`config.mk`:
```
export PLATFORM = asap7
export DESIGN_NAME = mmcm_drp_reconfig
export DESIGN_NICKNAME = d
export VERILOG_FILES = /design/src/rtl/mmcm_drp_reconfig.sv
export SDC_FILE = /design/constraint.sdc
export NUM_CORES = 1
export LEC_CHECK = 0
export BUFFER_PORTS_ARGS = -buffer_cell BUFx2_ASAP7_75t_R
export CORE_ASPECT_RATIO = 1.25
export CORE_UTILIZATION = 50
export CORNER = TC
export CTS_BUF_LIST = BUFx16f_ASAP7_75t_R
export CTS_CLUSTER_DIAMETER = 20
export DETAILED_ROUTE_END_ITERATION = 10
export PLACE_DENSITY = 0.76
export SYNTH_ARGS = -nofsm -noshare
export SYNTH_HDL_FRONTEND = slang
export SYNTH_SLANG_ARGS = --single-unit
```
`constraint.sdc`:
```
# times in ps, capacitances in fF
create_clock -name clk -period 615 [get_ports clk]
set_clock_uncertainty 15 [all_clocks]
set_input_delay 153.75 -clock clk [delete_from_list [all_inputs] [get_ports clk]]
set_output_delay 153.75 -clock clk [all_outputs]
set_load 0.5 [all_outputs]
```
`src/rtl/mmcm_drp_reconfig.sv`:
```
`default_nettype none
// ============================================================================
// Module      : mmcm_drp_reconfig
// Description : DRP initiator that retunes a running MMCME2_ADV. On start it
//               holds the MMCM in reset, walks a caller-supplied table of
//               (address, keep-mask, data) entries doing one read-modify-write
//               per entry, then releases reset and waits for LOCKED.
// Ports       : clk/rst_n          DRP clock, async active-low reset
//               start              one-cycle request (accepted only when idle)
//               busy/done/error    run status (done pulses, error sticky)
//               tbl_idx            table row being fetched
//               tbl_addr/mask/data table row contents (valid 1 cycle later)
//               drp_*              DRP master side towards the MMCM
//               mmcm_rst           MMCM RST, active high
//               mmcm_locked        MMCM LOCKED, asynchronous to clk
// Revision    : 1.0 - initial release
// ============================================================================
module mmcm_drp_reconfig #(
    parameter int NUM_ENTRIES  = 8,
    parameter int IDX_W        = 3,
    parameter int DRDY_TIMEOUT = 255,
    parameter int LOCK_TIMEOUT = 65535
) (
    input  logic             clk,
    input  logic             rst_n,
    input  logic             start,
    output logic             busy,
    output logic             done,
    output logic             error,
    output logic [IDX_W-1:0] tbl_idx,
    input  logic [6:0]       tbl_addr,
    input  logic [15:0]      tbl_mask,
    input  logic [15:0]      tbl_data,
    output logic [6:0]       drp_daddr,
    output logic [15:0]      drp_di,
    input  logic [15:0]      drp_do,
    output logic             drp_den,
    output logic             drp_dwe,
    input  logic             drp_drdy,
    output logic             mmcm_rst,
    input  logic             mmcm_locked
);

    localparam int TMR_MAX = (DRDY_TIMEOUT > LOCK_TIMEOUT) ? DRDY_TIMEOUT : LOCK_TIMEOUT;
    localparam int TMR_W   = $clog2(TMR_MAX + 1);

    localparam logic [TMR_W-1:0] C_DRDY_TO     = TMR_W'(DRDY_TIMEOUT);
    localparam logic [TMR_W-1:0] C_LOCK_TO     = TMR_W'(LOCK_TIMEOUT);
    // LOCKED can still be high from before the reset pulse took effect;
    // the first few cycles after release are not trusted.
    localparam logic [TMR_W-1:0] C_LOCK_IGNORE = TMR_W'(4);
    localparam logic [IDX_W-1:0] C_LAST_IDX    = IDX_W'(NUM_ENTRIES - 1);

    localparam logic [3:0] S_IDLE      = 4'd0;
    localparam logic [3:0] S_LOAD      = 4'd1;
    localparam logic [3:0] S_RD_REQ    = 4'd2;
    localparam logic [3:0] S_RD_WAIT   = 4'd3;
    localparam logic [3:0] S_WR_REQ    = 4'd4;
    localparam logic [3:0] S_WR_WAIT   = 4'd5;
    localparam logic [3:0] S_NEXT      = 4'd6;
    localparam logic [3:0] S_RELEASE   = 4'd7;
    localparam logic [3:0] S_WAIT_LOCK = 4'd8;
    localparam logic [3:0] S_ERR       = 4'd9;

    logic [3:0]       r_state;
    logic [TMR_W-1:0] r_timer;
    logic [15:0]      r_mask;
    logic [15:0]      r_data;
    logic             r_lock_meta;
    logic             r_locked_s;

    logic [TMR_W-1:0] w_timer_inc;
    logic [15:0]      w_new;

    // Saturating increment: the timer never wraps back to zero.
    assign w_timer_inc = (r_timer == {TMR_W{1'b1}}) ? r_timer : r_timer + 1'b1;
    assign w_new       = (drp_do & r_mask) | (r_data & ~r_mask);

    // Two-flop synchroniser for the asynchronous LOCKED input.
    always_ff @(posedge clk or negedge rst_n) begin
        if (!rst_n) begin
            r_lock_meta <= 1'b0;
            r_locked_s  <= 1'b0;
        end else begin
            r_lock_meta <= mmcm_locked;
            r_locked_s  <= r_lock_meta;
        end
    end

    always_ff @(posedge clk or negedge rst_n) begin
        if (!rst_n) begin
            r_state   <= S_IDLE;
            r_timer   <= '0;
            r_mask    <= '0;
            r_data    <= '0;
            busy      <= 1'b0;
            done      <= 1'b0;
            error     <= 1'b0;
            tbl_idx   <= '0;
            drp_daddr <= '0;
            drp_di    <= '0;
            drp_den   <= 1'b0;
            drp_dwe   <= 1'b0;
            mmcm_rst  <= 1'b0;
        end else begin
            // DEN and done are single-cycle strobes by construction.
            done    <= 1'b0;
            drp_den <= 1'b0;

            case (r_state)
                S_IDLE: begin
                    if (start) begin
                        busy     <= 1'b1;
                        error    <= 1'b0;
                        tbl_idx  <= '0;
                        mmcm_rst <= 1'b1;
                        r_state  <= S_LOAD;
                    end
                end

                S_LOAD: begin
                    // Address goes straight to the DRP bus; DEN rises with
                    // it so the read strobe occupies the RD_REQ cycle.
                    drp_daddr <= tbl_addr;
                    r_mask    <= tbl_mask;
                    r_data    <= tbl_data;
                    drp_dwe   <= 1'b0;
                    drp_den   <= 1'b1;
                    r_state   <= S_RD_REQ;
                end

                S_RD_REQ: begin
                    r_timer <= '0;
                    r_state <= S_RD_WAIT;
                end

                S_RD_WAIT: begin
                    // DRDY is checked first so it wins over a same-cycle timeout.
                    if (drp_drdy) begin
                        drp_di  <= w_new;
                        drp_dwe <= 1'b1;
                        drp_den <= 1'b1;
                        r_state <= S_WR_REQ;
                    end else if (r_timer == C_DRDY_TO) begin
                        mmcm_rst <= 1'b0;
                        error    <= 1'b1;
                        busy     <= 1'b0;
                        r_state  <= S_ERR;
                    end else begin
                        r_timer <= w_timer_inc;
                    end
                end

                S_WR_REQ: begin
                    drp_dwe <= 1'b0;
                    r_timer <= '0;
                    r_state <= S_WR_WAIT;
                end

                S_WR_WAIT: begin
                    if (drp_drdy) begin
                        r_state <= S_NEXT;
                    end else if (r_timer == C_DRDY_TO) begin
                        mmcm_rst <= 1'b0;
                        error    <= 1'b1;
                        busy     <= 1'b0;
                        r_state  <= S_ERR;
                    end else begin
                        r_timer <= w_timer_inc;
                    end
                end

                S_NEXT: begin
                    if (tbl_idx == C_LAST_IDX) begin
                        mmcm_rst <= 1'b0;
                        r_timer  <= '0;
                        r_state  <= S_RELEASE;
                    end else begin
                        tbl_idx <= tbl_idx + 1'b1;
                        r_state <= S_LOAD;
                    end
                end

                S_RELEASE: begin
                    r_timer <= '0;
                    r_state <= S_WAIT_LOCK;
                end

                S_WAIT_LOCK: begin
                    if ((r_timer >= C_LOCK_IGNORE) && r_locked_s) begin
                        done    <= 1'b1;
                        busy    <= 1'b0;
                        r_state <= S_IDLE;
                    end else if (r_timer == C_LOCK_TO) begin
                        mmcm_rst <= 1'b0;
                        error    <= 1'b1;
                        busy     <= 1'b0;
                        r_state  <= S_ERR;
                    end else begin
                        r_timer <= w_timer_inc;
                    end
                end

                S_ERR: begin
                    mmcm_rst <= 1'b0;
                    error    <= 1'b1;
                    busy     <= 1'b0;
                    r_state  <= S_IDLE;
                end

                default: begin
                    r_state <= S_IDLE;
                end
            endcase
        end
    end

endmodule
`default_nettype wire

```
==> reports/summary.json, run 1 <==
{
  "status": {
    "outcome": "completed"
  },
  "cells_and_area": {
    "final_cell_count_no_fill": 703,
    "most_frequent_standard_cell_in_the_layout_excluding_fill_and_tap_cells": "BUFx2_ASAP7_75t_R",
    "insertedDiodeCount": 0,
    "drive_above_1_share_pct": 29.0,
    "layout_common_cells": "BUFx2_ASAP7_75t_R, DFFASRHQNx1_ASAP7_75t_R, TIEHIx1_ASAP7_75t_R",
    "postLayoutCellArea_sq_um": 78.5,
    "design.final.nets": 666,
    "area_taken_by_multi_input_logic_gates_sq_um": 26.7,
    "filler_cell_count": 685,
    "register_area_sq_um": 32.6,
    "area.growth.synth_to_final_pct": 23.9
  },
  "global_route": {
    "via_count_of_the_first_global_routing_pass": 4205,
    "use_m3_pct": 16.7,
    "grt_remaining_overflow": 0,
    "top_usage_layer": "M2",
    "grt.total_usage_pct": 8.26,
    "gr-usage-m4_pct": 3.98,
    "grt_start_max_net_pins": 80,
    "grtUsagem2_pct": 17.4,
    "grt_pass1_wl_mm": 1.93
  },
  "power_and_ir_drop": {
    "seqPwrFrac_pct": 35.9,
    "comb_power_share_pct": 43.8,
    "power_leakage_nw": 51.2,
    "design_power_total_mw": 0.855,
    "clockPowerShare_pct": 20.3,
    "max-vdd-ir-drop_mv": 4.47,
    "power.density_mw_per_mm2": 10900,
    "internal_power_mw": 0.545,
    "p_sw_mw": 0.310,
    "power_switching_share_pct": 36.3
  },
  "worst_setup_path": {
    "cp-start-kind": "register",
    "critical_path_cell_count": 6,
    "critPathTopFamily": "simple AND/OR/NAND/NOR gates",
    "cp-end-kind": "register",
    "crit_path_max_fanout": 79,
    "cpMaxStageDelayCell": "DFFASRHQNx1_ASAP7_75t_R",
    "cp_data_arrival_time_ps": 426,
    "crit_buf_inv": 2,
    "timing_worst_setup_path_type": "reg -> reg",
    "worst_r2r_path_depth": 6,
    "worstPathCellList": "INVx1 > AND2x2 > AND3x1 > BUFx6f > NOR2x1 > AO21x1",
    "worst_path_largest_cell_delay_ps": 102,
    "worst-endpoint-required_ps": 640
  },
  "logic_synthesis": {
    "post_syn_instances": 437,
    "postSynthRegisterBits": 86,
    "yosysWarningCount": 1,
    "yosys.cell_types.count": 34,
    "total_standard_cell_area_after_synthesis_sq_um": 63.4,
    "ys_flop_type": "DFFASRHQNx1_ASAP7_75t_R",
    "avgSynthCellArea_sq_um": 0.145,
    "async_flop_share_pct": 100,
    "synth-seq-area-share_pct": 51.4
  },
  "place": {
    "placed_cells_incl_taps": 687,
    "detailed_place.area_sq_um": 75.1,
    "buffer_ports.inserted": 91,
    "hpwlAfterDp_um": 875,
    "gp_congestion": 0.547,
    "dp_worst_setup_slack_ps": 205
  },
  "timing": {
    "rsz0062_at_grt": "no",
    "final.setup.tns_ps": 0,
    "slew_hr_pct": 34.6,
    "final_hold_viol_count": 0,
    "timing.final.ws_setup_ps": 214,
    "min_period_over_period_pct": 65.2,
    "worst-slew-pin-transition_ps": 209,
    "clock.fmax_ghz": 2.49,
    "maxSlewViolCount": 0,
    "finalCriticalPeriod_ps": 401,
    "setup_viol": 0
  },
  "clock_tree": {
    "clk_buf_depth": 2,
    "hold_buffers": 0,
    "htree_num_levels": 3,
    "clockRootBuffer": "BUFx16f_ASAP7_75t_R",
    "cts_tree": "built",
    "post_cts_resized": 0,
    "cts_sinks": 86,
    "postCtsSetupRepairBufs": 0,
    "tritoncts.num_buffers": 9,
    "worstSkewPairLatency_ps": 48,
    "cts.clk_slew.worst_paths_ps": 12
  },
  "drt": {
    "vias": 4468,
    "viasPerCell": 6.36,
    "postRouteWirelength_mm": 1.17,
    "avgRoutedWirePerCell_um": 1.66,
    "dr.first_iter.drc_count": 111,
    "route.detailed.drc": 0,
    "firstDrtPassIters": 4,
    "ant_nets": 0
  },
  "die": {
    "fp.coreArea_sq_um": 125,
    "rows": 46,
    "initial_core_util_pct": 50.8,
    "die_area_sq_um": 176,
    "fp.dieW_um": 12.1,
    "io-pin-count": 92,
    "die_height_um": 14.6
  },
  "hold_path": {
    "hold_path_depth": 1,
    "hold_path_class": "reg -> reg"
  },
  "job": {
    "max_cap_viol_count": 0
  }
}
cell type report:
cell class                      instances  share of cell area [%]
Clock buffer                            9                    3.68
Clock inverter                          7                   0.650
Inverter                               55                    3.10
Multi-Input combinational cell        275                    34.0
Sequential cell                        86                    41.5
Tap cell                               92                    3.42
Tie cell                               86                    4.79
Timing Repair Buffer                   93                    8.82
final timing paths:
path	startpoint	endpoint	slack, ps
worst min-delay path	r_lock_meta$_DFF_PN0_	r_locked_s$_DFF_PN0_	30
max in group asynchronous	rst_n	drp_di[10]$_DFFE_PN0P_	337
worst max-delay path	r_state[0]$_DFFE_PN0P_	r_mask[15]$_DFFE_PN0P_	214
worst max register to register	r_state[0]$_DFFE_PN0P_	r_mask[15]$_DFFE_PN0P_	214
min in group asynchronous	rst_n	r_timer[9]$_DFFE_PN0P_	133
worst min register to register	r_lock_meta$_DFF_PN0_	r_locked_s$_DFF_PN0_	30
power groups by stage:
| stage | registers (mW) | logic, mW | clock network [mW] |
|---|---|---|---|
| 2_1_floorplan | 0.295 | 0.329 | 0 |
| 3_3_place_gp | 0.307 | 0.369 | 0 |
| 3_5_place_dp | 0.310 | 0.374 | 0 |
| 4_1_cts | 0.307 | 0.376 | 0.175 |
| 5_1_grt | 0.312 | 0.395 | 0.180 |
| 6_report | 0.307 | 0.375 | 0.174 |
metrics by stage:
stage,hold WS (ps),util (%)
final,29.8,62.9
after global routing,32.3,62.9
after CTS,30.3,62.9
after detailed placement,33.1,60.2
after global placement,33.0,60.2
after floorplan,31.6,-
cell usage after synthesis, drive strengths merged (2+ instances only):
master | number | area [sq um]
AND2 | 4 | 0.350
AND3 | 8 | 0.700
AND4 | 9 | 0.919
AND5 | 4 | 0.467
AO21 | 72 | 6.36
AO221 | 2 | 0.292
AO32 | 6 | 0.700
AOI21 | 2 | 0.233
AOI211 | 3 | 0.525
BUF | 20 | 1.60
DFFASRHQN | 86 | 32.6
INV | 55 | 2.43
NAND2 | 27 | 2.36
NOR2 | 49 | 4.34
OA21 | 39 | 3.98
OA211 | 11 | 1.28
OAI21 | 6 | 0.700
OR2 | 5 | 0.437
OR3 | 15 | 1.33
OR4 | 4 | 0.408
OR5 | 4 | 0.467
sequential cells by signal, indices dropped and copies added, names as in the netlist:
signal and count:
r_locked_s 1, drp_daddr 7, busy 1, drp_den 1, r_lock_meta 1, mmcm_rst 1, r_state 4, r_timer 16
r_data 16, r_mask 16, done 1, tbl_idx 3, drp_di 16, drp_dwe 1, error 1
layer usage:
layer | part of all wire (%) | wire length, um
M7 | 0 | 0
M6 | 0 | 0
M5 | 3.6 | 42
M4 | 12 | 136
M3 | 50 | 580
M2 | 35 | 411
logic make-up after synthesis:
group | after synthesis | share of synthesized area [%]
compound gates | 143 | 22.8
xor+xnor | 1 | 0.276
fa+ha+maj | 1 | 0.207
buf+inv | 75 | 6.37
flops | 86 | 51.4
other cells | 1 | 0.0690
simple gates | 130 | 18.8
Note: power is estimated with default switching activity, not from simulation.
==> run 2: changes to the inputs <==
==> constraint.sdc (replaced) <==
# times in ps, capacitances in fF
create_clock -name clk -period 380 [get_ports clk]
set_clock_uncertainty 15 [all_clocks]
set_input_delay 95 -clock clk [delete_from_list [all_inputs] [get_ports clk]]
set_output_delay 95 -clock clk [all_outputs]
set_load 0.5 [all_outputs]
==> run 2 against run 1 <==
Critical path depth unchanged. Fmax increased by 11%. Non-clock buffer count is 12 higher. Count of clock-buffer cells in the layout is the same. Cell count rose by 1.7%. Final area up 1.4%. Sequential power increased by 58%. Global-route usage up 0.19 points. Power increased by 65%. Routed wire length up 2.2%. Critical path type unchanged. Largest cell class unchanged.
==> reports/summary.json, run 2 (synthesized netlist as in run 1, its figures left out) <==
{
  "drt": {
    "route.detailed.drc": 0,
    "vias": 4553,
    "dr.first_iter.drc_count": 140,
    "postRouteWirelength_mm": 1.20,
    "avgRoutedWirePerCell_um": 1.67,
    "viasPerCell": 6.37,
    "ant_nets": 0,
    "firstDrtPassIters": 5
  },
  "die": {
    "die_area_sq_um": 176,
    "die_height_um": 14.6,
    "fp.coreArea_sq_um": 125,
    "rows": 46,
    "io-pin-count": 92,
    "initial_core_util_pct": 50.8,
    "fp.dieW_um": 12.1
  },
  "worst_setup_path": {
    "rr_startpoint": "r_timer[4]$_DFFE_PN0P_",
    "cp-start-kind": "register",
    "cp_data_arrival_time_ps": 377,
    "worst_r2r_path_depth": 6,
    "timing_worst_setup_path_type": "reg -> reg",
    "worst-endpoint-required_ps": 395,
    "reg2reg_setup_slack_ps": 17,
    "cp-end-kind": "register",
    "worstReg2RegEnd": "r_timer[4]$_DFFE_PN0P_",
    "crit_path_max_fanout": 18
  },
  "status": {
    "outcome": "completed"
  },
  "global_route": {
    "via_count_of_the_first_global_routing_pass": 4418,
    "grt.total_usage_pct": 8.45,
    "grt_pass1_wl_mm": 1.96,
    "grt_start_max_net_pins": 87,
    "grt_remaining_overflow": 0
  },
  "power_and_ir_drop": {
    "power_leakage_nw": 53.1,
    "internal_power_mw": 0.900,
    "clockPowerShare_pct": 20.0,
    "seqPwrFrac_pct": 34.5,
    "p_sw_mw": 0.508,
    "power_switching_share_pct": 36.1,
    "comb_power_share_pct": 45.6,
    "max-vdd-ir-drop_mv": 6.63,
    "power.density_mw_per_mm2": 17700
  },
  "clock_tree": {
    "htree_num_levels": 3,
    "post_cts_resized": 0,
    "cts_sinks": 86,
    "tritoncts.num_buffers": 9,
    "clockRootBuffer": "BUFx16f_ASAP7_75t_R",
    "cts_tree": "built",
    "hold_buffers": 0,
    "cts.clk_slew.worst_paths_ps": 11,
    "clk_buf_depth": 2,
    "postCtsSetupRepairBufs": 0,
    "worstSkewPairLatency_ps": 48
  },
  "timing": {
    "clock.fmax_ghz": 2.76,
    "final.setup.tns_ps": 0,
    "final_hold_viol_count": 0,
    "hold-worst-slack_ps": 29.7,
    "finalCriticalPeriod_ps": 363,
    "min_period_over_period_pct": 95.4,
    "rsz0062_at_grt": "no",
    "worst-slew-pin-transition_ps": 207,
    "slew_hr_pct": 35.3,
    "setup_viol": 0,
    "maxSlewViolCount": 0
  },
  "hold_path": {
    "hold_path_startpoint": "r_lock_meta$_DFF_PN0_",
    "hold_path_depth": 1,
    "hold_path_class": "reg -> reg",
    "destination_of_the_worst_hold_path": "r_locked_s$_DFF_PN0_"
  },
  "place": {
    "placed_cells_incl_taps": 699,
    "gp_congestion": 0.564,
    "buffer_ports.inserted": 91,
    "hpwlAfterDp_um": 871
  },
  "cells_and_area": {
    "design.final.nets": 678,
    "area.growth.synth_to_final_pct": 25.6,
    "layout_common_cells": "BUFx2_ASAP7_75t_R, DFFASRHQNx1_ASAP7_75t_R, TIEHIx1_ASAP7_75t_R",
    "filler_cell_count": 636,
    "insertedDiodeCount": 0,
    "most_frequent_standard_cell_in_the_layout_excluding_fill_and_tap_cells": "BUFx2_ASAP7_75t_R",
    "drive_above_1_share_pct": 30.3,
    "final_cell_count_no_fill": 715
  },
  "job": {
    "max_cap_viol_count": 0
  }
}
## run 2: routing by layer
metal / global-route usage (%) / vias up / routed length [um] / share of wire (%)
M1: - / 1764 / - / -
M2: 16.8 / 2469 / 417 / 35
M3: 17.2 / 269 / 597 / 50
M4: 4.14 / 51 / 135 / 11
M5: 3.40 / 0 / 45 / 3.8
M6: 0 / 0 / 0 / 0
M7: 0 / - / 0 / 0
## run 2: critical path: stages (launching register included)
cell,delay [ps]
DFFASRHQNx1_ASAP7_75t_R,64
OR5x1_ASAP7_75t_R,74
OR3x2_ASAP7_75t_R,57
NOR2x2_ASAP7_75t_R,18
AO211x2_ASAP7_75t_R,54
OR5x1_ASAP7_75t_R,38
AO32x1_ASAP7_75t_R,24
## run 2: per-stage QoR
step | worst slack (ps) | power [mW] | cell area, sq um | utilization, %
detailed placement | 16.8 | 1.13 | 76.2 | 61.1
CTS | 19.4 | 1.41 | 79.6 | 63.8
global placement | 24.3 | 1.12 | 76.2 | 61.1
finish | 17.4 | 1.41 | 79.6 | 63.8
floorplan | 31.4 | 1.01 | 67.1 | -
global route | 7.98 | 1.46 | 79.6 | 63.8
## run 2: how the worst max path moves through the flow
| stage | slack [ps] | startpoint | end |
|---|---|---|---|
| 6_report | 17 | r_timer[4]$_DFFE_PN0P_ | r_timer[4]$_DFFE_PN0P_ |
| 5_1_grt | 8 | r_timer[4]$_DFFE_PN0P_ | r_timer[4]$_DFFE_PN0P_ |
| 4_1_cts | 19 | r_timer[4]$_DFFE_PN0P_ | r_timer[4]$_DFFE_PN0P_ |
| 3_5_place_dp | 17 | r_timer[4]$_DFFE_PN0P_ | r_timer[4]$_DFFE_PN0P_ |
| 3_3_place_gp | 24 | r_timer[4]$_DFFE_PN0P_ | r_timer[4]$_DFFE_PN0P_ |
| 2_1_floorplan | 31 | r_timer[3]$_DFFE_PN0P_ | r_timer[9]$_DFFE_PN0P_ |
## run 2: final cells by class
type	instances	area [sq um]	share of cell area (%)
flip-flops and latches	86	32.6	41.0
multi-input cells	275	26.7	33.5
repair buffers	105	8.03	10.1
tie cells	86	3.76	4.73
clock buffers	9	2.89	3.63
well taps	92	2.68	3.37
inverters	55	2.43	3.06
clock inverters	7	0.510	0.641
## run 2: power groups by stage
stage	Combinational, mW	Sequential [mW]	Clock, mW
6_report	0.641	0.485	0.281
5_1_grt	0.675	0.492	0.290
4_1_cts	0.643	0.486	0.282
3_5_place_dp	0.640	0.489	0
3_3_place_gp	0.632	0.486	0
2_1_floorplan	0.532	0.478	0
==> run 3: changes to the inputs <==
--- a/config.mk
+++ b/config.mk
@@ -12,7 +12,8 @@
 export CTS_BUF_LIST = BUFx16f_ASAP7_75t_R
 export CTS_CLUSTER_DIAMETER = 20
 export DETAILED_ROUTE_END_ITERATION = 10
-export PLACE_DENSITY = 0.76
+export PLACE_DENSITY = 0.79
+export SLEW_MARGIN = 10
 export SYNTH_ARGS = -nofsm -noshare
 export SYNTH_HDL_FRONTEND = slang
 export SYNTH_SLANG_ARGS = --single-unit
==> constraint.sdc (replaced) <==
# times in ps, capacitances in fF
create_clock -name clk -period 300 [get_ports clk]
set_clock_uncertainty 15 [all_clocks]
set_input_delay 75 -clock clk [delete_from_list [all_inputs] [get_ports clk]]
set_output_delay 75 -clock clk [all_outputs]
set_load 0.5 [all_outputs]
==> run 3 against run 2 <==
Clock power is 27% higher. The run now ends with setup timing unresolved. Global-route usage is 1.2 points higher. Routed wire length is 17% higher. Sequential power is 25% higher. Final area is 9.9% higher. Power is 39% higher. Cell count is 9.9% higher. Worst setup slack worse by 52 ps. Die area stayed put. First-iteration DRC count is 14% higher. Fmax is 8.4% higher.
==> reports/summary.json, run 3 (synthesized netlist as in run 1, its figures left out) <==
{
  "worst_setup_path": {
    "cp_data_arrival_time_ps": 346,
    "critPathMostFrequentCell": "AND4x1_ASAP7_75t_R",
    "cp-end-kind": "register",
    "worstPathCellList": "BUFx3 > AND4x1 > AND4x1 > OAI21x1 > BUFx3 > AOI211x1 > AND4x1 > AO221x1",
    "cpMaxStageDelayCell": "DFFASRHQNx1_ASAP7_75t_R",
    "rr_startpoint": "r_timer[4]$_DFFE_PN0P_",
    "reg2reg_setup_slack_ps": -35,
    "worst_path_largest_cell_delay_ps": 59,
    "setup.worst_path.start": "r_timer[4]$_DFFE_PN0P_",
    "worst-endpoint-required_ps": 312,
    "cp-start-kind": "register",
    "crit_path_max_fanout": 7,
    "crit_buf_inv": 2,
    "timing_worst_setup_path_type": "reg -> reg",
    "critPathTopFamily": "simple AND/OR/NAND/NOR gates",
    "worstReg2RegEnd": "r_timer[3]$_DFFE_PN0P_",
    "worst_r2r_path_depth": 8
  },
  "clock_tree": {
    "tritoncts.num_buffers": 9,
    "clk_buf_depth": 2,
    "cts.clk_slew.worst_paths_ps": 12,
    "cts_sinks": 86,
    "worstSkewPairLatency_ps": 48,
    "cts_tree": "built",
    "htree_num_levels": 3,
    "clockRootBuffer": "BUFx16f_ASAP7_75t_R"
  },
  "drt": {
    "vias": 5072,
    "firstDrtPassIters": 4,
    "avgRoutedWirePerCell_um": 1.78,
    "dr.first_iter.drc_count": 159,
    "routed-wl-m4_um": 165,
    "viasPerCell": 6.45,
    "postRouteWirelength_mm": 1.40,
    "m3_routed_length_um": 730,
    "route.detailed.drc": 0,
    "route.layer.m2.wl_um": 448,
    "ant_nets": 0
  },
  "timing": {
    "worst-slew-pin-transition_ps": 94.7,
    "final_hold_viol_count": 0,
    "min_period_over_period_pct": 112,
    "rsz0062_at_grt": "yes",
    "slew_hr_pct": 70.4,
    "timing.final.ws_setup_ps": -34.6,
    "setup_viol": 21,
    "finalCriticalPeriod_ps": 335,
    "maxSlewViolCount": 0,
    "final.setup.tns_ps": -444,
    "clock.fmax_ghz": 2.99
  },
  "status": {
    "outcome": "complete, but fails checks",
    "violations": "setup timing"
  },
  "die": {
    "die_area_sq_um": 176,
    "fp.coreArea_sq_um": 125,
    "initial_core_util_pct": 50.8,
    "fp.dieW_um": 12.1,
    "die_height_um": 14.6,
    "io-pin-count": 92,
    "rows": 46
  },
  "cells_and_area": {
    "layout_common_cells": "BUFx2_ASAP7_75t_R, DFFASRHQNx1_ASAP7_75t_R, TIEHIx1_ASAP7_75t_R",
    "design.final.nets": 749,
    "insertedDiodeCount": 0,
    "most_frequent_standard_cell_in_the_layout_excluding_fill_and_tap_cells": "BUFx2_ASAP7_75t_R",
    "area.growth.synth_to_final_pct": 38.1,
    "drive_above_1_share_pct": 37.9,
    "final_cell_count_no_fill": 786
  },
  "global_route": {
    "grt_remaining_overflow": 0,
    "via_count_of_the_first_global_routing_pass": 4874,
    "grt.total_usage_pct": 9.68,
    "grt_pass1_wl_mm": 2.25,
    "grt_start_max_net_pins": 34
  },
  "power_and_ir_drop": {
    "p_sw_mw": 0.697,
    "max-vdd-ir-drop_mv": 8.29,
    "power.density_mw_per_mm2": 22400,
    "comb_power_share_pct": 50.9,
    "power_switching_share_pct": 35.6,
    "internal_power_mw": 1.26,
    "seqPwrFrac_pct": 30.8,
    "clockPowerShare_pct": 18.2,
    "power_leakage_nw": 67.8
  },
  "hold_path": {
    "hold_path_startpoint": "mmcm_locked",
    "hold_path_depth": 1,
    "destination_of_the_worst_hold_path": "r_lock_meta$_DFF_PN0_",
    "hold_path_class": "in -> reg"
  },
  "place": {
    "placed_cells_incl_taps": 745,
    "hpwlAfterDp_um": 975,
    "dp_worst_setup_slack_ps": -31.5,
    "buffer_ports.inserted": 91,
    "gp_congestion": 0.563
  },
  "job": {
    "max_cap_viol_count": 0
  }
}
-- run 3: cell types whose count changed in the layout (fill, tap and decap cells not counted), moves of 2 or more --
cell / delta
BUFx3_ASAP7_75t_R: +55
BUFx6f_ASAP7_75t_R: +12
AO211x2_ASAP7_75t_R: +3
OR2x6_ASAP7_75t_R: +3
INVx3_ASAP7_75t_R: +2
OR2x2_ASAP7_75t_R: -2
-- run 3: final cells by class --
cell class | count | area [sq um]
Tie cell | 86 | 3.76
Tap cell | 92 | 2.68
Timing Repair Buffer | 172 | 14.6
Clock buffer | 9 | 2.89
Inverter | 55 | 2.45
Multi-Input combinational cell | 279 | 28.0
Fill cell | 604 | 37.2
Clock inverter | 7 | 0.510
Sequential cell | 86 | 32.6
-- run 3: how the worst max path moves through the flow --
stage                              endpoint  depth (start not counted)
floorplan            r_timer[9]$_DFFE_PN0P_                          8
global placement          error$_DFFE_PN0P_                          7
detailed placement   r_timer[4]$_DFFE_PN0P_                          6
CTS                 r_timer[13]$_DFFE_PN0P_                          8
global route         r_timer[3]$_DFFE_PN0P_                          8
finish               r_timer[3]$_DFFE_PN0P_                          8
-- run 3: repair_timing --
action                                  4_1_cts  5_1_grt
endpoints found under the setup margin       21       58
gates resized for setup                       8        6
hold buffers                                  0        0
setup buffers                                12        9
pin swaps                                    21       24
gates cloned                                  4        0
-- run 3: metrics by stage --
stage	instance area, sq um	util (%)	hold slack, ps	power, mW
2_1_floorplan	67.1	-	31.6	1.28
4_1_cts	86.5	69.4	12.1	1.92
6_report	87.5	70.2	14.8	1.96
5_1_grt	87.5	70.2	11.8	2.02
3_3_place_gp	80.5	64.5	33.5	1.48
3_5_place_dp	80.5	64.5	33.3	1.50
-- run 3: power groups by stage --
stage / combinational [mW] / sequential (mW) / clock [mW]
floorplan: 0.677 / 0.606 / 0
global placement: 0.877 / 0.606 / 0
detailed placement: 0.892 / 0.609 / 0
CTS: 0.959 / 0.605 / 0.358
global route: 1.04 / 0.612 / 0.368
finish: 0.997 / 0.604 / 0.357
-- run 3: per-layer routing --
metal  GRT usage [%]  up-vias  share of wire [%]
M4              3.60       60                 12
M2              19.6     2744                 32
M1                 -     1915                  -
M7                 0        -                  0
M6                 0        0                  0
M3              20.9      353                 52
M5              3.07        0                4.1
